This run uses the ASAP7 PDK with modified .lib files. The gates' delay, capacitance and power values were changed, so the results differ from those of the original ASAP7. The other PDK files (.lef, .gds, wire RC) are unchanged.

$ cat src/rtl/alu_arbiter.sv
// rtl/alu_arbiter.sv - round-robin arbiter sharing one ALU between two requesters
//
// alu: combinational N-bit ALU.
//   a, b      operands
//   opcode    0 add, 1 sub, 2 and, 3 or, 4 xor, 5 shl, 6 shr, 7 sar, 8 not a, 9 pass b
//   y         result (0 for opcodes 10..15)
//   flags     {z, c, n, v}; c is carry for add, borrow for sub, shifted-out bit for shifts
//
// alu_arbiter: two valid/ready request channels feed one ALU; each requester gets
// its result back on its own valid/ready response channel.
//   clk, rst                  clock, asynchronous active-high reset
//   reqX_valid/ready          request handshake (ready is combinational on valid)
//   reqX_a, reqX_b, reqX_opcode  request payload
//   rspX_valid/ready          response handshake
//   rspX_y, rspX_flags, rspX_err  result, {z,c,n,v}, illegal-opcode marker

module alu #(
    parameter int PARAM_WIDTH = 8
) (
    input  logic [PARAM_WIDTH-1:0] a,
    input  logic [PARAM_WIDTH-1:0] b,
    input  logic [3:0]             opcode,
    output logic [PARAM_WIDTH-1:0] y,
    output logic [3:0]             flags
);
    localparam int W = PARAM_WIDTH;

    logic c;
    logic v;

    always_comb begin
        y = '0;
        c = 1'b0;
        v = 1'b0;
        case (opcode)
            4'd0: begin
                {c, y} = {1'b0, a} + {1'b0, b};
                v = (a[W-1] == b[W-1]) && (y[W-1] != a[W-1]);
            end
            4'd1: begin
                // Top bit of the widened difference is the borrow.
                {c, y} = {1'b0, a} - {1'b0, b};
                v = (a[W-1] != b[W-1]) && (y[W-1] != a[W-1]);
            end
            4'd2: y = a & b;
            4'd3: y = a | b;
            4'd4: y = a ^ b;
            4'd5: {c, y} = {a, 1'b0};
            4'd6: {y, c} = {1'b0, a};
            4'd7: {y, c} = {a[W-1], a};
            4'd8: y = ~a;
            4'd9: y = b;
            default: y = '0;
        endcase
    end

    assign flags = {(y == '0), c, y[W-1], v};
endmodule

module alu_arbiter #(
    parameter int N = 8
) (
    input  logic         clk,
    input  logic         rst,
    input  logic         req0_valid,
    output logic         req0_ready,
    input  logic [N-1:0] req0_a,
    input  logic [N-1:0] req0_b,
    input  logic [3:0]   req0_opcode,
    input  logic         req1_valid,
    output logic         req1_ready,
    input  logic [N-1:0] req1_a,
    input  logic [N-1:0] req1_b,
    input  logic [3:0]   req1_opcode,
    output logic         rsp0_valid,
    input  logic         rsp0_ready,
    output logic [N-1:0] rsp0_y,
    output logic [3:0]   rsp0_flags,
    output logic         rsp0_err,
    output logic         rsp1_valid,
    input  logic         rsp1_ready,
    output logic [N-1:0] rsp1_y,
    output logic [3:0]   rsp1_flags,
    output logic         rsp1_err
);
    typedef enum logic [1:0] {IDLE, EXEC, RESP} state_t;

    state_t       state;
    logic         last_grant;
    logic         gnt_id;
    logic         grant;
    logic [N-1:0] lat_a;
    logic [N-1:0] lat_b;
    logic [3:0]   lat_op;
    logic [N-1:0] alu_y;
    logic [3:0]   alu_flags;
    logic         op_legal;

    alu #(.PARAM_WIDTH(N)) u_alu (
        .a      (lat_a),
        .b      (lat_b),
        .opcode (lat_op),
        .y      (alu_y),
        .flags  (alu_flags)
    );

    // With both requesting, the one not served last wins; otherwise whoever asks.
    assign grant    = (req0_valid && req1_valid) ? ~last_grant : req1_valid;
    assign op_legal = (lat_op < 4'd10);

    assign req0_ready = !rst && (state == IDLE) && req0_valid && !grant;
    assign req1_ready = !rst && (state == IDLE) && req1_valid && grant;

    always_ff @(posedge clk or posedge rst) begin
        if (rst) begin
            state      <= IDLE;
            last_grant <= 1'b1;
            gnt_id     <= 1'b0;
            lat_a      <= '0;
            lat_b      <= '0;
            lat_op     <= '0;
            rsp0_valid <= 1'b0;
            rsp0_y     <= '0;
            rsp0_flags <= '0;
            rsp0_err   <= 1'b0;
            rsp1_valid <= 1'b0;
            rsp1_y     <= '0;
            rsp1_flags <= '0;
            rsp1_err   <= 1'b0;
        end else begin
            case (state)
                IDLE: begin
                    if (req0_valid || req1_valid) begin
                        lat_a      <= grant ? req1_a      : req0_a;
                        lat_b      <= grant ? req1_b      : req0_b;
                        lat_op     <= grant ? req1_opcode : req0_opcode;
                        gnt_id     <= grant;
                        last_grant <= grant;
                        state      <= EXEC;
                    end
                end
                EXEC: begin
                    // Illegal opcodes return zero result and flags, ALU output unused.
                    if (!gnt_id) begin
                        rsp0_valid <= 1'b1;
                        rsp0_y     <= op_legal ? alu_y : '0;
                        rsp0_flags <= op_legal ? alu_flags : 4'b0000;
                        rsp0_err   <= !op_legal;
                    end else begin
                        rsp1_valid <= 1'b1;
                        rsp1_y     <= op_legal ? alu_y : '0;
                        rsp1_flags <= op_legal ? alu_flags : 4'b0000;
                        rsp1_err   <= !op_legal;
                    end
                    state <= RESP;
                end
                RESP: begin
                    // Payload is cleared on consumption so an idle channel always reads zero.
                    if (!gnt_id && rsp0_ready) begin
                        rsp0_valid <= 1'b0;
                        rsp0_y     <= '0;
                        rsp0_flags <= '0;
                        rsp0_err   <= 1'b0;
                        state      <= IDLE;
                    end else if (gnt_id && rsp1_ready) begin
                        rsp1_valid <= 1'b0;
                        rsp1_y     <= '0;
                        rsp1_flags <= '0;
                        rsp1_err   <= 1'b0;
                        state      <= IDLE;
                    end
                end
                default: state <= IDLE;
            endcase
        end
    end
endmodule

$ cat config.mk
export PLATFORM = asap7
export DESIGN_NAME = alu_arbiter
export DESIGN_NICKNAME = d
export VERILOG_FILES = /design/src/rtl/alu_arbiter.sv
export SDC_FILE = /design/constraint.sdc
export NUM_CORES = 1
export LEC_CHECK = 0
export ABC_CLOCK_PERIOD_IN_PS = 750
export BC_NLDM_LIB_FILES = /design/modified/asap7sc7p5t_AO_RVT_FF_nldm_211120.lib /design/modified/asap7sc7p5t_INVBUF_RVT_FF_nldm_220122.lib /design/modified/asap7sc7p5t_OA_RVT_FF_nldm_211120.lib /design/modified/asap7sc7p5t_SIMPLE_RVT_FF_nldm_211120.lib /design/modified/asap7sc7p5t_SEQ_RVT_FF_nldm_220123.lib
export CELL_PAD_IN_SITES_DETAIL_PLACEMENT = 0
export CELL_PAD_IN_SITES_GLOBAL_PLACEMENT = 1
export CORE_ASPECT_RATIO = 0.75
export CORE_MARGIN = 1
export CORE_UTILIZATION = 40
export CORNER = BC
export DETAILED_ROUTE_END_ITERATION = 7
export DONT_BUFFER_PORTS = 1
export PLACE_DENSITY = 0.75
export SLEW_MARGIN = 20
export SYNTH_ARGS = -nofsm -noshare
export SYNTH_HDL_FRONTEND = slang
export SYNTH_HIERARCHICAL = 1
export SYNTH_MINIMUM_KEEP_SIZE = 0
export SYNTH_SLANG_ARGS = --single-unit
$ cat constraint.sdc
# times in ps, capacitances in fF
create_clock -name clk -period 750 [get_ports clk]
set_input_delay 150 -clock clk [delete_from_list [all_inputs] [get_ports clk]]
set_output_delay 150 -clock clk [all_outputs]
set_load 2 [all_outputs]
$ cat asap7_excerpts/config.mk
# From asap7/config.mk (excerpt)
# A value set with ?= is a default, which the design's own settings replace.
export DONT_USE_CELLS          = *x1p*_ASAP7* *xp*_ASAP7*
export DONT_USE_CELLS          += SDF* ICG*
export MIN_ROUTING_LAYER       ?= M2
export MIN_CLK_ROUTING_LAYER   ?= M4
export MAX_ROUTING_LAYER       ?= M7
$ cat asap7_excerpts/tech.lef
# From asap7/lef/asap7_tech_1x_201209.lef (excerpt)
LAYER M1
  TYPE ROUTING ;
  DIRECTION VERTICAL ;
  PITCH 0.036 ;
  WIDTH 0.018 ;
END M1
LAYER M2
  TYPE ROUTING ;
  DIRECTION HORIZONTAL ;
  WIDTH 0.018 ;
  PITCH 0.045 0.036 ;
END M2
LAYER M3
  TYPE ROUTING ;
  DIRECTION VERTICAL ;
  PITCH 0.036 ;
  WIDTH 0.018 ;
END M3
LAYER M4
  TYPE ROUTING ;
  DIRECTION HORIZONTAL ;
  PITCH 0.048 ;
  WIDTH 0.024 ;
END M4
LAYER M5
  TYPE ROUTING ;
  DIRECTION VERTICAL ;
  PITCH 0.048 ;
  WIDTH 0.024 ;
END M5
LAYER M6
  TYPE ROUTING ;
  DIRECTION HORIZONTAL ;
  PITCH 0.064 ;
  WIDTH 0.032 ;
END M6
LAYER M7
  TYPE ROUTING ;
  DIRECTION VERTICAL ;
  PITCH 0.064 ;
  WIDTH 0.032 ;
  TYPE ROUTING ;
  DIRECTION VERTICAL ;
END M7
# From asap7/lef/asap7sc7p5t_28_R_1x_220121a.lef (excerpt)
SITE asap7sc7p5t
  CLASS CORE ;
  SIZE 0.054 BY 0.270 ;
END asap7sc7p5t
$ cat asap7_excerpts/setRC.tcl
# From asap7/setRC.tcl (excerpt)
# kohm/um and fF/um, for estimates until the routed wires are extracted.
set_layer_rc -layer M2 -resistance 4.62311E-02 -capacitance 1.84542E-01
set_layer_rc -layer M3 -resistance 3.63251E-02 -capacitance 1.53955E-01
set_layer_rc -layer M4 -resistance 2.03083E-02 -capacitance 1.89434E-01
set_layer_rc -layer M5 -resistance 1.93005E-02 -capacitance 1.71593E-01
set_layer_rc -layer M6 -resistance 1.18619E-02 -capacitance 1.76146E-01
set_layer_rc -layer M7 -resistance 1.25311E-02 -capacitance 1.47030E-01
set_wire_rc -signal -resistance 3.23151E-02 -capacitance 1.73323E-01
set_wire_rc -clock -resistance 5.13971E-02 -capacitance 1.44549E-01
$ cat asap7_excerpts/modified/cells.lib
/* modified .lib: these are not the original PDK's values */
/* Excerpt of the modified library that the flow read. It holds, for a selection of cell families,
   the type with the most instances after synthesis of the first run. It also covers part of the
   worst setup path after synthesis of the first run. Some of that path's arcs have their delay
   table, with only the index points near the path's slews and loads. The other tables are samples,
   cut to their first index points. All files have the units and conditions of the first. Everything
   else is left out. */
/* /design/modified/asap7sc7p5t_AO_RVT_FF_nldm_211120.lib (modified) */
library (asap7sc7p5t_AO_RVT_FF_nldm_211120) {
  delay_model : table_lookup;
  capacitive_load_unit (1,ff);
  leakage_power_unit : "1pW";
  time_unit : "1ps";
  voltage_unit : "1V";
  nom_voltage : 0.77;
  lu_table_template (delay_template_7x7_x1) {
    variable_1 : input_net_transition;
    variable_2 : total_output_net_capacitance;
  }
  power_lut_template (power_template_7x7_x1) {
    variable_1 : input_transition_time;
    variable_2 : total_output_net_capacitance;
  }
  cell (AO32x1_ASAP7_75t_R) {
    area : 0.11664;
    leakage_power () {
      value : 92.3962;
    }
    pin (Y) {
      direction : output;
      function : "(A1 * A2 * A3) + (B1 * B2)";
      timing () {
        related_pin : "A1";
        timing_sense : positive_unate;
        timing_type : combinational;
        cell_rise (delay_template_7x7_x1) {
          index_1 ("5, 10");
          index_2 ("0.72, 1.44");
          values ( \
            "12.3424, 14.3121", \
            "13.339, 15.3043" \
          );
        }
      }
      internal_power () {
        related_pin : "B2";
        when : "(!A1 * !A2 * !A3 * B1)";
        rise_power (power_template_7x7_x1) {
          index_1 ("5, 10, 20");
          index_2 ("0.72, 1.44, 2.88");
          values ( \
            "0.150947, 0.156439, 0.16267", \
            "0.146652, 0.151759, 0.157943", \
            "0.14245, 0.144312, 0.151342" \
          );
        }
      }
    }
    pin (A1) {
      direction : input;
      capacitance : 0.478102;
      rise_capacitance : 0.473888;
      fall_capacitance : 0.478102;
    }
    pin (A2) {
      direction : input;
      capacitance : 0.403974;
      rise_capacitance : 0.403974;
      fall_capacitance : 0.401094;
    }
    pin (A3) {
      direction : input;
      capacitance : 0.445005;
      rise_capacitance : 0.445005;
      fall_capacitance : 0.441896;
    }
    pin (B1) {
      direction : input;
      capacitance : 0.417882;
      rise_capacitance : 0.417237;
      fall_capacitance : 0.417882;
    }
    pin (B2) {
      direction : input;
      capacitance : 0.381057;
      rise_capacitance : 0.381057;
      fall_capacitance : 0.376641;
    }
  }
}
/* /design/modified/asap7sc7p5t_INVBUF_RVT_FF_nldm_220122.lib (modified) */
library (asap7sc7p5t_INVBUF_RVT_FF_nldm_211120) {
  lu_table_template (delay_template_7x7_x1) {
    variable_1 : input_net_transition;
    variable_2 : total_output_net_capacitance;
  }
  cell (BUFx2_ASAP7_75t_R) {
    area : 0.0729;
    leakage_power () {
      value : 126.989;
    }
    pin (Y) {
      direction : output;
      function : "A";
      timing () {
        related_pin : "A";
        timing_sense : positive_unate;
        timing_type : combinational;
        cell_rise (delay_template_7x7_x1) {
          index_1 ("5, 10, 20");
          index_2 ("1.44, 2.88");
          values ( \
            "14.8863, 17.5691", \
            "16.675, 19.351", \
            "19.8449, 22.5042" \
          );
        }
      }
    }
    pin (A) {
      direction : input;
      capacitance : 0.432782;
      rise_capacitance : 0.432782;
      fall_capacitance : 0.43253;
    }
  }
  cell (INVx1_ASAP7_75t_R) {
    area : 0.04374;
    leakage_power () {
      value : 55.4475;
    }
    pin (Y) {
      direction : output;
      function : "!A";
      timing () {
        related_pin : "A";
        timing_sense : negative_unate;
        timing_type : combinational;
        cell_rise (delay_template_7x7_x1) {
          index_1 ("5, 10");
          index_2 ("23.04, 46.08");
          values ( \
            "47.8574, 93.0427", \
            "49.0359, 94.2878" \
          );
        }
      }
    }
    pin (A) {
      direction : input;
      capacitance : 0.546973;
      rise_capacitance : 0.546942;
      fall_capacitance : 0.546973;
    }
  }
}
/* /design/modified/asap7sc7p5t_OA_RVT_FF_nldm_211120.lib (modified) */
library (asap7sc7p5t_OA_RVT_FF_nldm_211120) {
  lu_table_template (delay_template_7x7_x1) {
    variable_1 : input_net_transition;
    variable_2 : total_output_net_capacitance;
  }
  cell (OA22x2_ASAP7_75t_R) {
    area : 0.1458;
    leakage_power () {
      value : 236.56;
    }
    pin (Y) {
      direction : output;
      function : "(A1 * B1) + (A1 * B2) + (A2 * B1) + (A2 * B2)";
      timing () {
        related_pin : "A1";
        timing_sense : positive_unate;
        timing_type : combinational;
        cell_rise (delay_template_7x7_x1) {
          index_1 ("5, 10, 20");
          index_2 ("1.44, 2.88, 5.76");
          values ( \
            "12.5769, 14.4748, 17.7884", \
            "13.5768, 15.4958, 18.7814", \
            "15.8683, 17.7636, 21.0404" \
          );
        }
      }
    }
    pin (A1) {
      direction : input;
      capacitance : 0.586381;
      rise_capacitance : 0.579042;
      fall_capacitance : 0.586381;
    }
    pin (A2) {
      direction : input;
      capacitance : 0.623607;
      rise_capacitance : 0.623316;
      fall_capacitance : 0.623607;
    }
    pin (B1) {
      direction : input;
      capacitance : 0.540675;
      rise_capacitance : 0.540675;
      fall_capacitance : 0.540344;
    }
    pin (B2) {
      direction : input;
      capacitance : 0.593478;
      rise_capacitance : 0.593478;
      fall_capacitance : 0.587156;
    }
  }
}
/* /design/modified/asap7sc7p5t_SIMPLE_RVT_FF_nldm_211120.lib (modified) */
library (asap7sc7p5t_SIMPLE_RVT_FF_nldm_250407) {
  lu_table_template (delay_template_7x7) {
    variable_1 : input_net_transition;
    variable_2 : total_output_net_capacitance;
  }
  power_lut_template (power_template_7x7) {
    variable_1 : input_transition_time;
    variable_2 : total_output_net_capacitance;
  }
  cell (AND2x2_ASAP7_75t_R) {
    area : 0.08748;
    cell_leakage_power : 87.7339;
    leakage_power () {
      value : 87.7339;
    }
    pin (Y) {
      direction : output;
      function : "(A * B)";
      internal_power () {
        related_pin : "B";
        rise_power (power_template_7x7) {
          index_1 ("5, 10, 20");
          index_2 ("1.44, 2.88, 5.76");
          values ( \
            "0.612122, 0.632563, 0.652238", \
            "0.602867, 0.620734, 0.642399", \
            "0.591218, 0.60227, 0.625476" \
          );
        }
      }
    }
    pin (A) {
      direction : input;
      capacitance : 0.610769;
      rise_capacitance : 0.610769;
      fall_capacitance : 0.598575;
    }
    pin (B) {
      direction : input;
      capacitance : 0.623172;
      rise_capacitance : 0.62223;
      fall_capacitance : 0.623172;
    }
  }
  cell (AND4x1_ASAP7_75t_R) {
    area : 0.10206;
    pin (Y) {
      direction : output;
      function : "(A * B * C * D)";
      timing () {
        related_pin : "B";
        timing_sense : positive_unate;
        timing_type : combinational;
        cell_rise (delay_template_7x7) {
          index_1 ("160, 320");
          index_2 ("1.44, 2.88");
          values ( \
            "46.3065, 52.08", \
            "58.2028, 64.3509" \
          );
        }
      }
    }
    pin (A) {
      direction : input;
      capacitance : 0.710197;
      rise_capacitance : 0.708899;
      fall_capacitance : 0.710197;
    }
    pin (B) {
      direction : input;
      capacitance : 0.662968;
      rise_capacitance : 0.662968;
      fall_capacitance : 0.651581;
    }
    pin (C) {
      direction : input;
      capacitance : 0.66108;
      rise_capacitance : 0.66108;
      fall_capacitance : 0.648683;
    }
    pin (D) {
      direction : input;
      capacitance : 0.68046;
      rise_capacitance : 0.68046;
      fall_capacitance : 0.667276;
    }
  }
  cell (MAJx2_ASAP7_75t_R) {
    area : 0.13122;
    cell_leakage_power : 255.499;
    leakage_power () {
      value : 255.499;
    }
    pin (Y) {
      direction : output;
      function : "(A * B) + (A * C) + (B * C)";
      timing () {
        related_pin : "A";
        timing_sense : positive_unate;
        timing_type : combinational;
        cell_rise (delay_template_7x7) {
          index_1 ("5, 10");
          index_2 ("1.44, 2.88, 5.76");
          values ( \
            "20.095, 23.2039, 28.5224", \
            "21.8414, 24.9456, 30.2512" \
          );
        }
      }
    }
    pin (A) {
      direction : input;
      capacitance : 0.726098;
      rise_capacitance : 0.726098;
      fall_capacitance : 0.725761;
    }
    pin (B) {
      direction : input;
      capacitance : 1.37577;
      rise_capacitance : 1.36362;
      fall_capacitance : 1.37577;
    }
    pin (C) {
      direction : input;
      capacitance : 1.18477;
      rise_capacitance : 1.18196;
      fall_capacitance : 1.18477;
    }
  }
  cell (NAND2x1_ASAP7_75t_R) {
    area : 0.08748;
    cell_leakage_power : 97.8506;
    leakage_power () {
      value : 97.8506;
    }
    pin (Y) {
      direction : output;
      function : "(!A) + (!B)";
      timing () {
        related_pin : "A";
        timing_sense : negative_unate;
        timing_type : combinational;
        cell_rise (delay_template_7x7) {
          index_1 ("5, 10, 20");
          index_2 ("0.72, 1.44, 2.88");
          values ( \
            "5.66111, 7.12276, 9.96399", \
            "6.85761, 8.32799, 11.1886", \
            "8.97484, 10.7244, 13.6977" \
          );
        }
      }
    }
    pin (A) {
      direction : input;
      capacitance : 0.863184;
      rise_capacitance : 0.863184;
      fall_capacitance : 0.836248;
    }
    pin (B) {
      direction : input;
      capacitance : 0.86444;
      rise_capacitance : 0.863152;
      fall_capacitance : 0.86444;
    }
  }
  cell (NOR2x1_ASAP7_75t_R) {
    area : 0.08748;
    cell_leakage_power : 53.2126;
    leakage_power () {
      value : 53.2126;
    }
    pin (Y) {
      direction : output;
      function : "(!A * !B)";
      timing () {
        related_pin : "A";
        timing_sense : negative_unate;
        timing_type : combinational;
        cell_rise (delay_template_7x7) {
          index_1 ("5, 10, 20");
          index_2 ("0.72, 1.44, 2.88");
          values ( \
            "4.39324, 5.61638, 8.0087", \
            "5.18236, 6.44454, 8.84883", \
            "6.199, 7.70387, 10.3754" \
          );
        }
      }
    }
    pin (A) {
      direction : input;
      capacitance : 1.1766;
      rise_capacitance : 1.13697;
      fall_capacitance : 1.1766;
    }
    pin (B) {
      direction : input;
      capacitance : 1.19253;
      rise_capacitance : 1.19253;
      fall_capacitance : 1.19041;
    }
  }
  cell (OR2x2_ASAP7_75t_R) {
    area : 0.08748;
    cell_leakage_power : 136.703;
    leakage_power () {
      value : 136.703;
    }
    pin (Y) {
      direction : output;
      function : "(A) + (B)";
      timing () {
        related_pin : "A";
        timing_sense : positive_unate;
        timing_type : combinational;
        cell_rise (delay_template_7x7) {
          index_1 ("5, 10, 20");
          index_2 ("1.44, 2.88, 5.76");
          values ( \
            "12.7125, 14.8087, 18.5041", \
            "14.1015, 16.1923, 19.8945", \
            "16.7195, 18.8102, 22.5026" \
          );
        }
      }
    }
    pin (A) {
      direction : input;
      capacitance : 0.493742;
      rise_capacitance : 0.482899;
      fall_capacitance : 0.493742;
    }
    pin (B) {
      direction : input;
      capacitance : 0.491956;
      rise_capacitance : 0.491956;
      fall_capacitance : 0.491465;
    }
  }
  cell (TIEHIx1_ASAP7_75t_R) {
    area : 0.04374;
    cell_leakage_power : 0.812955;
    leakage_power () {
      value : 0.812955;
    }
    pin (H) {
      direction : output;
      function : "1";
    }
  }
  cell (XOR2x2_ASAP7_75t_R) {
    area : 0.16038;
    cell_leakage_power : 296.514;
    leakage_power () {
      value : 296.514;
    }
    pin (Y) {
      direction : output;
      function : "(A * !B) + (!A * B)";
      timing () {
        related_pin : "A";
        timing_sense : non_unate;
        timing_type : combinational;
        cell_rise (delay_template_7x7) {
          index_1 ("5, 10, 20");
          index_2 ("1.44, 2.88");
          values ( \
            "18.7767, 20.8782", \
            "19.9694, 22.0742", \
            "22.0438, 24.1503" \
          );
        }
      }
    }
    pin (A) {
      direction : input;
      capacitance : 1.12528;
      rise_capacitance : 1.03815;
      fall_capacitance : 1.12528;
    }
    pin (B) {
      direction : input;
      capacitance : 1.22237;
      rise_capacitance : 1.22237;
      fall_capacitance : 1.21498;
    }
  }
}
/* /design/modified/asap7sc7p5t_SEQ_RVT_FF_nldm_220123.lib (modified) */
library (asap7sc7p5t_SEQ_RVT_FF_nldm_220123) {
  lu_table_template (delay_template_7x7) {
    variable_1 : input_net_transition;
    variable_2 : total_output_net_capacitance;
  }
  power_lut_template (passive_power_template_7x1) {
    variable_1 : input_transition_time;
  }
  cell (DFFASRHQNx1_ASAP7_75t_R) {
    area : 0.37908;
    leakage_power () {
      value : 289.82;
    }
    pin (QN) {
      direction : output;
      function : "IQN";
      timing () {
        related_pin : "CLK";
        timing_sense : non_unate;
        timing_type : rising_edge;
        cell_rise (delay_template_7x7) {
          index_1 ("5, 10, 20");
          index_2 ("0.72, 1.44, 2.88");
          values ( \
            "43.5938, 47.7614, 54.6404", \
            "45.3816, 49.5612, 56.4434", \
            "48.5768, 52.7569, 59.6385" \
          );
        }
      }
    }
    pin (CLK) {
      direction : input;
      capacitance : 0.452837;
      rise_capacitance : 0.452837;
      fall_capacitance : 0.452662;
      internal_power () {
        when : "(!D * !RESETN * !SETN * !QN)";
        rise_power (passive_power_template_7x1) {
          index_1 ("5, 10, 20");
          values ( \
            "0.357915, 0.352736, 0.34772" \
          );
        }
      }
    }
    pin (D) {
      direction : input;
      capacitance : 0.561086;
      rise_capacitance : 0.561086;
      fall_capacitance : 0.55846;
    }
    pin (RESETN) {
      direction : input;
      capacitance : 0.722618;
      rise_capacitance : 0.722618;
      fall_capacitance : 0.720273;
    }
    pin (SETN) {
      direction : input;
      capacitance : 1.04801;
      rise_capacitance : 1.0459;
      fall_capacitance : 1.04801;
    }
    ff (IQN,IQNN) {
      clear : "!SETN";
      clocked_on : "CLK";
      next_state : "!D";
      preset : "!RESETN";
    }
  }
}
Results with the modified .lib:
Word level (Yosys, flattened, before mapping). Cells that the tools add are included.

Register bits: 52. Word-level logic and storage cells: 106. Input port bits: 46. Output and inout port bits: 30.

Bitwise operators: 5. Eq/ne operators: 22. Muxes and demuxes: 38. Reduce and logical (&&, ||, !) cells: 24. Order comparisons: 1. $add $sub $neg: 2.

Operators with widths (count): case mux 8 bit (10 select lines) (1); two-way mux 8 bit (8); case mux 8 bit (2 select lines) (2); two-way mux 4 bit (7); equality test 4 x 3 -> 1 bit, second input constant (4); case mux 4 bit (2 select lines) (2); logical AND 1 bit (10); != test 2 bit, second input constant (5); case mux 1 bit (2 select lines) (5); adder 8 x 8 -> 9 bit (1); subtractor 8 x 8 -> 9 bit (1); bitwise AND 8 bit (1); equality test 4 x 2 -> 1 bit, second input constant (2); equality test 4 bit, second input constant (2); logical NOT 8 bit (1); two-way mux 1 bit (8); inverter 8 bit (1); OR 8 bit (1); bitwise XOR 8 bit (1); two-way mux 2 bit (3); case mux 2 bit (3 select lines) (1); equality test 4 x 1 -> 1 bit, second input constant (1); logical NOT 1 bit (4); logical NOT 4 bit (1); 16 further kinds (19).

Depth between registers and ports, before layout. Gate-level depths: netlist of the first run.

Depth after elaboration: 7. Gate-level depth with buffers: 15. Gate-level depth less buffers: 13.

Cells and area by module. The synthesis of the first run kept the hierarchy.

By module, submodules not included: alu_arbiter (cells each 266, area each 39.016 µm², instances 1, seq. area each 19.712 µm²); alu (cells each 208, area each 21.943 µm², instances 1, seq. area each 0.000 µm²).

Least setup slack after synthesis of the first run. Ideal clock, no wire load.

Path kind: in2out. Start: input rst. End: output req0_ready. Buffers on the path: 0. Data arrival time: 278.1 ps. Required time: 600.0 ps. Stages: 2. Setup slack: 321.9 ps. Path through: INVx1 -> AND4x1.

Cells in the longest elaborated chain, start to end: 4.

Ends and longest elaborated chain: start: declaration (line 64) `input logic rst,`; logical NOT 1 bit (no line); logical AND 1 bit (3 in a row) (line 111) `assign req0_ready = !rst && (state == IDLE) && req0_valid && !grant;`; end: declaration (line 66) `output logic req0_ready,`.

No other way between the ends.

Final worst setup path of the first run. Ends and elaborated chain as after synthesis.

The excerpt's cells in the synthesized netlist of the first run.
Cells by type: INVx1 (count 77, area 3.368 µm²); DFFASRHQNx1 (count 52, area 19.712 µm²); AND2x2 (count 40, area 3.499 µm²); AO32x1 (count 35, area 4.082 µm²); BUFx2 (count 32, area 2.333 µm²); OA22x2 (count 21, area 3.062 µm²); MAJx2 (count 11, area 1.443 µm²); XOR2x2 (count 10, area 1.604 µm²); NAND2x1 (count 10, area 0.875 µm²); NOR2x1 (count 8, area 0.700 µm²); OR2x2 (count 6, area 0.525 µm²); AND4x1 (count 5, area 0.510 µm²); TIEHIx1 (count 1, area 0.044 µm²); other types (32) (count 166, area 19.202 µm²); all cells (count 474, area 60.959 µm²).

Cell delays on the worst setup path before layout of the first run. Ideal clock, no wire load.

Path kind: in2out. Arrival at the input port: 150.0 ps.

Arc by arc: INVx1 (pins A to Y, edge in and out fall to rise, slew at the input 0.0 ps, output load 39.27 fF, cell delay 78.5 ps, arrival at the output 228.5 ps); AND4x1 (pins B to Y, edge in and out rise to rise, slew at the input 175.1 ps, output load 2.00 fF, cell delay 49.7 ps, arrival at the output 278.1 ps).

Data arrival time: 278.1 ps. Required time: 600.0 ps. Setup slack: 321.9 ps.

Results with the modified .lib:
==> flow_metrics.tcl, run 1 <==
set metrics [dict create \
    status "completed" \
    regToRegSetupSlack_ps 421 \
    yosys_warnings 33 \
    netlist_instances 474 \
    cts_tree "built" \
    seq_area_frac_synth_pct 32.34 \
    min_from "rsp0_y[3]$_DFFE_PP0P_" \
    synth-seq-cells 52 \
    crit_type "in -> out" \
    drive_gt1_share_pct 29.57 \
    grt_start_max_net_pins 55 \
    grt_pass1_vias 3768 \
    htreeDepth 2 \
    ctsHoldBuffers 0 \
    nNetsFinal 519 \
    m4_usage_pct 3.975 \
    via_per_inst 7.909 \
    cts.sink_count 52 \
    slew_violations 0 \
    intPower_mw 0.5670 \
    whs_endpoint "rsp0_y[3]$_DFFE_PP0P_" \
    min_delay_path_depth 2 \
    post_cts_resized 0 \
    fin_crit_ps 403.4 \
    drtIter0Drc 183 \
    ctsLongestPathBuffers 2 \
    grt_pass1_wl_mm 2.061 \
    grt_util_all_layers_pct 7.734 \
    ant_nets 0 \
    cp_max_fo 54 \
    setup_tns_ps 0 \
    ys_types 45 \
    port_buffers 0 \
    die_h_um 12.69 \
    clk_pin_slew_worst_paths_ps 23 \
    drc 0 \
    root_buffer "BUFx4" \
    p_leak_nw 42.44 \
    clock_latency_ps 51 \
    hpwl_mm 1.000 \
    routed_wl_mm 1.323 \
    hold_slack_ps 49.71 \
    firstDrtPassIters 4 \
    coreArea_um2 149.5 \
    tightest_slew_ps 142.2 \
    dr_total_vias 4334 \
    diodes 0 \
    gp_congestion 0.5815 \
    crit_start "rst" \
    p_per_area_mw_per_mm2 15810 \
    post_drt_wl_per_cell_um 2.414 \
    hp-class "reg -> reg" \
    grtUsagem2_pct 19.29 \
    worstPathArrival_ps 253 \
    p_seq_share_pct 19.7 \
    max_slew_margin_pct 55.55 \
    r2r_start "lat_a[0]$_DFFE_PP0P_" \
    netSwitchingFraction_pct 40.55 \
    timing.rr.end "rsp1_flags[3]$_DFFE_PP0P_" \
    die-area_um2 206.3 \
    hold_viol_final 0 \
    busiest_layer "M2" \
    m3_usage_pct 13.72 \
    postCtsSetupBuffers 0 \
    initial_core_util_pct 40.76 \
    maxCapViolCount 0 \
    rsz0062_at_grt "no" \
    num_rows 39 \
    clock.fmax_mhz 2479 \
    end_kind "output port" \
    finalCritPeriodShare_pct 53.79 \
    combPwrFrac_pct 72.3 \
    area_delta_synth_final_pct -1.005 \
    power_frac_clock_pct 8.0 \
    final_util_pct 40.35 \
    critPathLaunchType "input pin" \
    ir_drop_mv 3.371 \
    die_x_um 16.25 \
    power.switching_mw 0.3868 \
    cts_inserted_buffers 5 \
    worstPathRequired_ps 600 \
    setup_viol 0 \
    ioPinCount 76 \
    synth_area_per_cell_um2 0.1286 \
    worstRegToRegCells 13 \
    clock_skew_ps 4.474 \
    gr-total-overflow 0 \
    netlist_area_um2 60.96 \
]
-- cells in the mapped netlist, drive strengths merged --
cell,instances,area [um^2]
AND2,42,3.791
AND3,24,2.245
AND4,5,0.5103
AND5,2,0.4082
AO21,33,2.887
AO22,4,0.5249
AO221,5,0.7290
AO222,4,0.6998
AO32,35,4.082
AOI21,3,0.3499
AOI211,3,0.5249
AOI22,2,0.2916
AOI221,2,0.4082
BUF,64,6.444
DFFASRHQN,52,19.71
FA,4,0.8165
INV,82,3.718
MAJ,11,1.443
NAND2,10,0.8748
NOR2,10,0.9914
NOR3,1,0.1604
OA21,15,1.531
OA211,7,0.8165
OA22,21,3.062
OAI21,3,0.3499
OAI22,1,0.1458
OR2,6,0.5249
OR3,6,0.5249
OR4,4,0.4228
TIEHI,1,0.04374
XNOR2,2,0.3208
XOR2,10,1.604
-- logic make-up after synthesis --
family | Yosys count | share of synthesized area (%)
fa+ha+maj | 15 | 3.707
compound gates | 138 | 26.91
flops | 52 | 32.34
buf+inv | 146 | 16.67
other cells | 1 | 0.07175
simple gates | 110 | 17.15
xor+xnor | 12 | 3.157
-- placed cells by master, fill, tap and decap left out, types with 7 or more instances in the layout --
master | netlist | final
AND3x1 | 21 | 21
TIEHIx1 | 1 | 52
OA21x2 | 15 | 15
NAND2x1 | 10 | 10
MAJx2 | 11 | 11
AND2x2 | 40 | 40
XOR2x2 | 10 | 10
AO32x1 | 35 | 35
AO21x1 | 33 | 33
INVx1 | 77 | 77
OA22x2 | 21 | 21
DFFASRHQNx1 | 52 | 52
NOR2x1 | 8 | 8
OA211x2 | 7 | 7
-- routing by layer --
metal	wire length, um	up-vias
M7	0	-
M6	0	0
M5	25	0
M4	198	30
M3	583	351
M2	516	2411
M1	-	1542
-- flip-flops by register name, summed over array words and instances (netlist names), 2 cells and up --
register    flops
rsp1_y          8
rsp1_flags      4
rsp0_y          8
rsp0_flags      4
lat_a           8
lat_b           8
state           2
lat_op          4
-- area by class of cell --
type	instances	area (um^2)
well taps	78	2.274
repair buffers	1	0.08748
inverters	82	3.718
tie cells	52	2.274
clock inverters	2	0.4082
multi-input cells	275	31.04
flip-flops and latches	52	19.71
fillers	764	89.20
clock buffers	6	0.8311
-- worst max-delay path: stages --
cell	delay [ps]
INVx1	2
BUFx3	52
AND4x1	46
-- how the worst max path moves through the flow --
stage | slack (ps) | cells after the start | endpoint
final | 347 | 3 | req0_ready
after global routing | 336 | 3 | req0_ready
after CTS | 341 | 3 | req0_ready
after detailed placement | 342 | 3 | req0_ready
after global placement | 342 | 3 | req0_ready
after floorplan | 322 | 2 | req0_ready
-- power by group through the flow --
| stage | Sequential (mW) | Clock, mW | Combinational [mW] |
|---|---|---|---|
| global placement | 0.192 | 0 | 0.681 |
| CTS | 0.188 | 0.0771 | 0.686 |
| global route | 0.190 | 0.0801 | 0.716 |
| detailed placement | 0.192 | 0 | 0.685 |
| finish | 0.188 | 0.0763 | 0.689 |
| floorplan | 0.186 | 0 | 0.757 |
-- metrics by stage --
step	instances	power, mW	area [um^2]	setup slack, ps
after floorplan	525	0.9425	63.19	321.9
after global placement	540	0.8724	59.11	341.7
after detailed placement	540	0.8770	59.11	341.6
after CTS	548	0.9518	60.35	341.0
after global routing	548	0.9863	60.35	335.9
final	548	0.9538	60.35	346.6
No activity file was read; power rests on OpenSTA's default activity.
==> inputs of run 2 (changes only) <==
ABC_AREA = 1   (was unset)
ABC_CLOCK_PERIOD_IN_PS = 340   (was 750)
PLACE_DENSITY = 0.78   (was 0.75)
clock period = 340 ps   (was 750 ps; I/O delays follow)
Results with the modified .lib:
==> run 2 against run 1 <==
First-iteration DRC count is 61% lower. Critical path type is now reg -> out. Highest routed layer unchanged. Area after synthesis is 21% higher. Via count grew 5.7%. Total power rose to 2.6 times the previous value. Critical path depth up 1. Largest power group unchanged.
==> flow_metrics.tcl, run 2 <==
set metrics [dict create \
    status "completed" \
    initial_core_util_pct 40.64 \
    synth.top_cell.area_share_pct 26.77 \
    clock.fmax_mhz 3658 \
    top_layer "M5" \
    gp_congestion 0.5840 \
    via_per_inst 6.415 \
    gr-total-overflow 0 \
    slew_violations 0 \
    root_buffer "BUFx4" \
    maxCapViolCount 0 \
    synth_area_leaders "DFFASRHQNx1 (27%), OAI21x1 (15%), NAND2x1 (11%)" \
    synthXorXnorAreaFrac_pct 1.109 \
    setup_tns_ps 0 \
    worstPathArrival_ps 205 \
    grt_start_max_net_pins 53 \
    dp.cells 706 \
    grt_pass1_vias 4414 \
    die_h_um 13.75 \
    max_slew_margin_pct 55.93 \
    post_cts_resized 0 \
    drtIter0Drc 71 \
    ir_drop_mv 9.579 \
    post_drt_wl_per_cell_um 1.915 \
    routed_wl_mm 1.367 \
    ctsHoldBuffers 0 \
    synth_commonest_cells "INVx1 (109), OAI21x1 (94), NAND2x1 (90)" \
    clock_skew_ps 3.980 \
    port_buffers 0 \
    area_delta_synth_final_pct 3.267 \
    dr_total_vias 4580 \
    netlist_instances 597 \
    setup_ws_ps 66.64 \
    crit_start "state[0]$_DFFE_PP0P_" \
    cp_slowest_stage_delay_ps 69 \
    final_common_cell "INVx1" \
    crit_type "reg -> out" \
    cts_tree "built" \
    wl_m3_um 589 \
    finalCritPeriodShare_pct 80.40 \
    hpwl_mm 1.152 \
    grt_pass1_wl_mm 2.243 \
    synth_comb_area_leader "simple AND/OR/NAND/NOR gates" \
    wl_m4_um 139 \
    synth-main-ff-cell "DFFASRHQNx1" \
    fin_cells 714 \
    coreArea_um2 181.2 \
    critPathLaunchType "flop" \
    ctsLongestPathBuffers 2 \
    cp_slowest_cell "DFFASRHQNx1" \
    ys_types 35 \
    fin_crit_ps 273.4 \
    yosys.area_share.adder_pct 1.109 \
    dp_slack_ps 86.08 \
    grt_util_all_layers_pct 7.094 \
    worstPathRequired_ps 272 \
    clock_latency_ps 52 \
    diodes 0 \
    route.layer.m2.wl_um 618 \
    min_from "req1_a[6]" \
    seq_area_frac_synth_pct 26.77 \
    cp_top_family "simple AND/OR/NAND/NOR gates" \
    drive_gt1_share_pct 11.15 \
    rsz0062_at_grt "no" \
    cts.sink_count 52 \
    clk_pin_slew_worst_paths_ps 25 \
    die_x_um 17.67 \
    nNetsFinal 677 \
    postCtsSetupBuffers 0 \
    setup_viol 0 \
    final_util_pct 41.97 \
    cts_inserted_buffers 5 \
    firstDrtPassIters 3 \
    synth_top_cell_by_area "DFFASRHQNx1" \
    num_rows 43 \
    die-area_um2 242.9 \
    yosys_warnings 33 \
    end_kind "output port" \
    synth-seq-cells 52 \
    worstPathCellList "NAND2x2 -> NOR2x2 -> NAND2x1 -> NOR2x1" \
    async_reset_ff_share_pct 100.0 \
    synth_compound_area_share_pct 22.14 \
    yosysMostFrequentCell "INVx1" \
    synth_area_per_cell_um2 0.1233 \
    synthSimpleGateAreaFrac_pct 35.74 \
    p_per_area_mw_per_mm2 32590 \
    cp_max_fo 22 \
    hp-class "in -> reg" \
    p_leak_nw 54.83 \
    hold_viol_final 0 \
    ioPinCount 76 \
    ant_nets 0 \
    final_cell_mix "INVx1 (109), OAI21x1 (94), NAND2x1 (90), NOR2x1 (76)" \
    drc 0 \
    htreeDepth 2 \
    netlist_area_um2 73.63 \
    tightest_slew_ps 141.0 \
    crit_buf_inv 0 \
    r2r_start "lat_b[1]$_DFFE_PP0P_" \
]
==> run 2: stage by stage <==
stage               hold WS (ps)  cell area [um^2]  total power [mW]
floorplan                  39.53             75.86             2.320
global placement           40.77             74.72             2.305
detailed placement         41.21             75.04             2.331
CTS                        6.640             76.03             2.492
global route               5.045             76.03             2.589
finish                     7.420             76.03             2.478
==> run 2: routing by layer <==
metal  up-vias  GRT usage [%]
M1        1823              -
M2        2519          19.04
M3         214          12.18
M4          24          2.811
M5           0          1.012
M6           0              0
M7           -              0
==> run 2: logic make-up after synthesis <==
kind of cell               after synthesis
and+or+nand+nor                        241
AOI/OAI and AO/OA                      140
buffers and inverters                  154
DFF                                     52
other                                    1
xor gates and xnor gates                 5
adders and majority gates                4
==> run 2: final cells by class <==
type / instances / area [um^2]
Fill cell: 947 / 105.2
Timing Repair Buffer: 3 / 0.4957
Tie cell: 52 / 2.274
Sequential cell: 52 / 19.71
Tap cell: 86 / 2.508
Inverter: 123 / 5.803
Clock buffer: 6 / 0.8311
Clock inverter: 2 / 0.1604
Multi-Input combinational cell: 390 / 44.25
==> run 2: path summary, 6_finish.rpt <==
check,end,slack (ps),cells past startpoint
worst max-delay path,req1_ready,67,4
worst min-delay path,lat_a[6]$_DFFE_PP0P_,7,2
worst max register to register,rsp1_flags[3]$_DFFE_PP0P_,80,16
worst min register to register,rsp0_flags[2]$_DFFE_PP0P_,42,1
max in group asynchronous,last_grant$_DFFE_PP1P_,253,2
min in group asynchronous,lat_a[7]$_DFFE_PP0P_,29,2
==> run 2: power by group <==
part / internal, mW / switching, mW / leakage [nW]
combinational: 0.699 / 1.17 / 44.9
sequential: 0.384 / 0.0602 / 8.72
clock: 0.0924 / 0.0725 / 1.23
total: 1.18 / 1.30 / 54.8
==> inputs of run 3 (changes only) <==
ABC_CLOCK_PERIOD_IN_PS = 280   (was 340)
PLACE_DENSITY = 0.76   (was 0.78)
clock period = 280 ps   (was 340 ps; I/O delays follow)
Results with the modified .lib:
==> run 3 against run 2 <==
Final cell count is 6.0% higher. First-iteration DRC count fell by 54%. Wire length rose by 1.1%. Worst setup slack lost 45 ps. Highest routed layer unchanged. Sequential cell count is the same. Register-to-register slack worse by 59 ps. Die area is the same. Combinational power is 27% higher.
==> flow_metrics.tcl, run 3 (synthesis gave the netlist of run 2 again) <==
set metrics [dict create \
    drc 0 \
    area_delta_synth_final_pct 7.921 \
    grt_start_max_net_pins 53 \
    ctsLongestPathBuffers 2 \
    cp_top_family "simple AND/OR/NAND/NOR gates" \
    max_slew_margin_pct 55.65 \
    die_x_um 17.67 \
    cts_inserted_buffers 5 \
    fin_cells 757 \
    p_leak_nw 58.00 \
    grtUsagem2_pct 19.09 \
    setup_viol 0 \
    diodes 0 \
    place_area_um2 75.07 \
    drtIter0Drc 33 \
    fin_crit_ps 258.7 \
    ir_drop_mv 11.46 \
    nNetsFinal 720 \
    final_util_pct 43.86 \
    clock_skew_ps 4.067 \
    finalCritPeriodShare_pct 92.40 \
    power_mw 3.193 \
    dp.cells 709 \
    stdcell_area_um2 79.46 \
    cp_slowest_cell "DFFASRHQNx1" \
    worstPathCellList "INVx1 -> NAND2x1 -> INVx1 -> FAx1 -> INVx1 -> FAx1 -> INVx1 -> AOI21x1 -> NOR2x1 -> AOI21x1 -> INVx2 -> AOI21x1 -> NAND2x1 -> NAND3x1 -> NOR2x2 -> INVx1 -> NOR2x1 -> NAND2x1 -> OAI21x1" \
    end_kind "flop" \
    critPathLaunchType "flop" \
    busiest_layer "M2" \
    slew_violations 0 \
    clock_latency_ps 51 \
    ant_nets 0 \
    final_cell_mix "INVx1 (109), OAI21x1 (94), NAND2x1 (90), NOR2x1 (76)" \
    cp_slowest_stage_delay_ps 49 \
    fillerInstances 931 \
    ioPinCount 76 \
    hold_slack_ps 8.445 \
    setup_tns_ps 0 \
    worstPathRequired_ps 326 \
    cts.sink_count 52 \
    gr-total-overflow 0 \
    port_buffers 0 \
    crit_buf_inv 6 \
    hpwl_mm 1.161 \
    setup_ws_ps 21.28 \
    rsz0062_at_grt "no" \
    p_per_area_mw_per_mm2 40180 \
    crit_type "reg -> reg" \
    clock.fmax_mhz 3865 \
    hp-class "in -> reg" \
    grt_pass1_wl_mm 2.313 \
    coreArea_um2 181.2 \
    post_drt_wl_per_cell_um 1.826 \
    initial_core_util_pct 40.64 \
    status "completed" \
    htreeDepth 2 \
    drive_gt1_share_pct 16.84 \
    die_h_um 13.75 \
    die-area_um2 242.9 \
    root_buffer "BUFx4" \
    worstPathArrival_ps 305 \
    m4_usage_pct 2.696 \
    critical_path.most_common_cell "INVx1" \
    dp_slack_ps 25.85 \
    clk_pin_slew_worst_paths_ps 25 \
    postCtsSetupBuffers 0 \
    grt_pass1_vias 4673 \
    gp_congestion 0.5683 \
    firstDrtPassIters 3 \
    final_common_cell "INVx1" \
    tightest_slew_ps 141.9 \
    via_per_inst 6.291 \
    cts_tree "built" \
    cp_max_fo 5 \
    maxCapViolCount 0 \
    regToRegSetupSlack_ps 21 \
    dr_total_vias 4762 \
    num_rows 43 \
    routed_wl_mm 1.382 \
    hold_viol_final 0 \
    m3_usage_pct 13.13 \
    grt_util_all_layers_pct 7.248 \
]
==> run 3: path summary, 6_finish.rpt <==
kind	start	to	cells past startpoint
min reg2reg	rsp1_y[3]$_DFFE_PP0P_	rsp1_y[3]$_DFFE_PP0P_	1
min in group asynchronous	rst	lat_a[7]$_DFFE_PP0P_	2
max	lat_a[0]$_DFFE_PP0P_	rsp0_flags[3]$_DFFE_PP0P_	19
max in group asynchronous	rst	last_grant$_DFFE_PP1P_	2
min	rsp0_ready	state[1]$_DFFE_PP0P_	4
max reg2reg	lat_a[0]$_DFFE_PP0P_	rsp0_flags[3]$_DFFE_PP0P_	19
==> run 3: layout make-up <==
class                   count  area, um^2  share of cell area (%)
tie cells                  52       2.274                   2.862
repair buffers             46       3.441                   4.330
clock buffers               8       1.473                   1.853
multi-input cells         390       44.25                   55.69
well taps                  86       2.508                   3.156
flip-flops and latches     52       19.71                   24.81
inverters                 123       5.803                   7.303
==> run 3: worst min-delay path, delay by kind of cell <==
kind / cells / cell delay (ps)
buf+inv: 1 / 3
compound gates: 1 / 10
simple gates: 2 / 6
==> run 3: report_power, final <==
| part | internal [mW] | switching [mW] |
|---|---|---|
| clock network | 0.195 | 0.0870 |
| registers | 0.467 | 0.0730 |
| logic | 0.940 | 1.43 |
==> run 3: what timing repair did <==
item / CTS / global route
endpoints found under the hold margin: 20 / 0
hold buffers: 40 / 0
gates resized for setup: 0 / 0
==> run 3: per-layer routing <==
layer | part of all wire (%) | routed length [um] | vias to the layer above
M1 | - | - | 1909
M2 | 44 | 613 | 2606
M3 | 45 | 615 | 226
M4 | 9.9 | 137 | 21
M5 | 1.1 | 15 | 0
M6 | 0 | 0 | 0
M7 | 0 | 0 | -
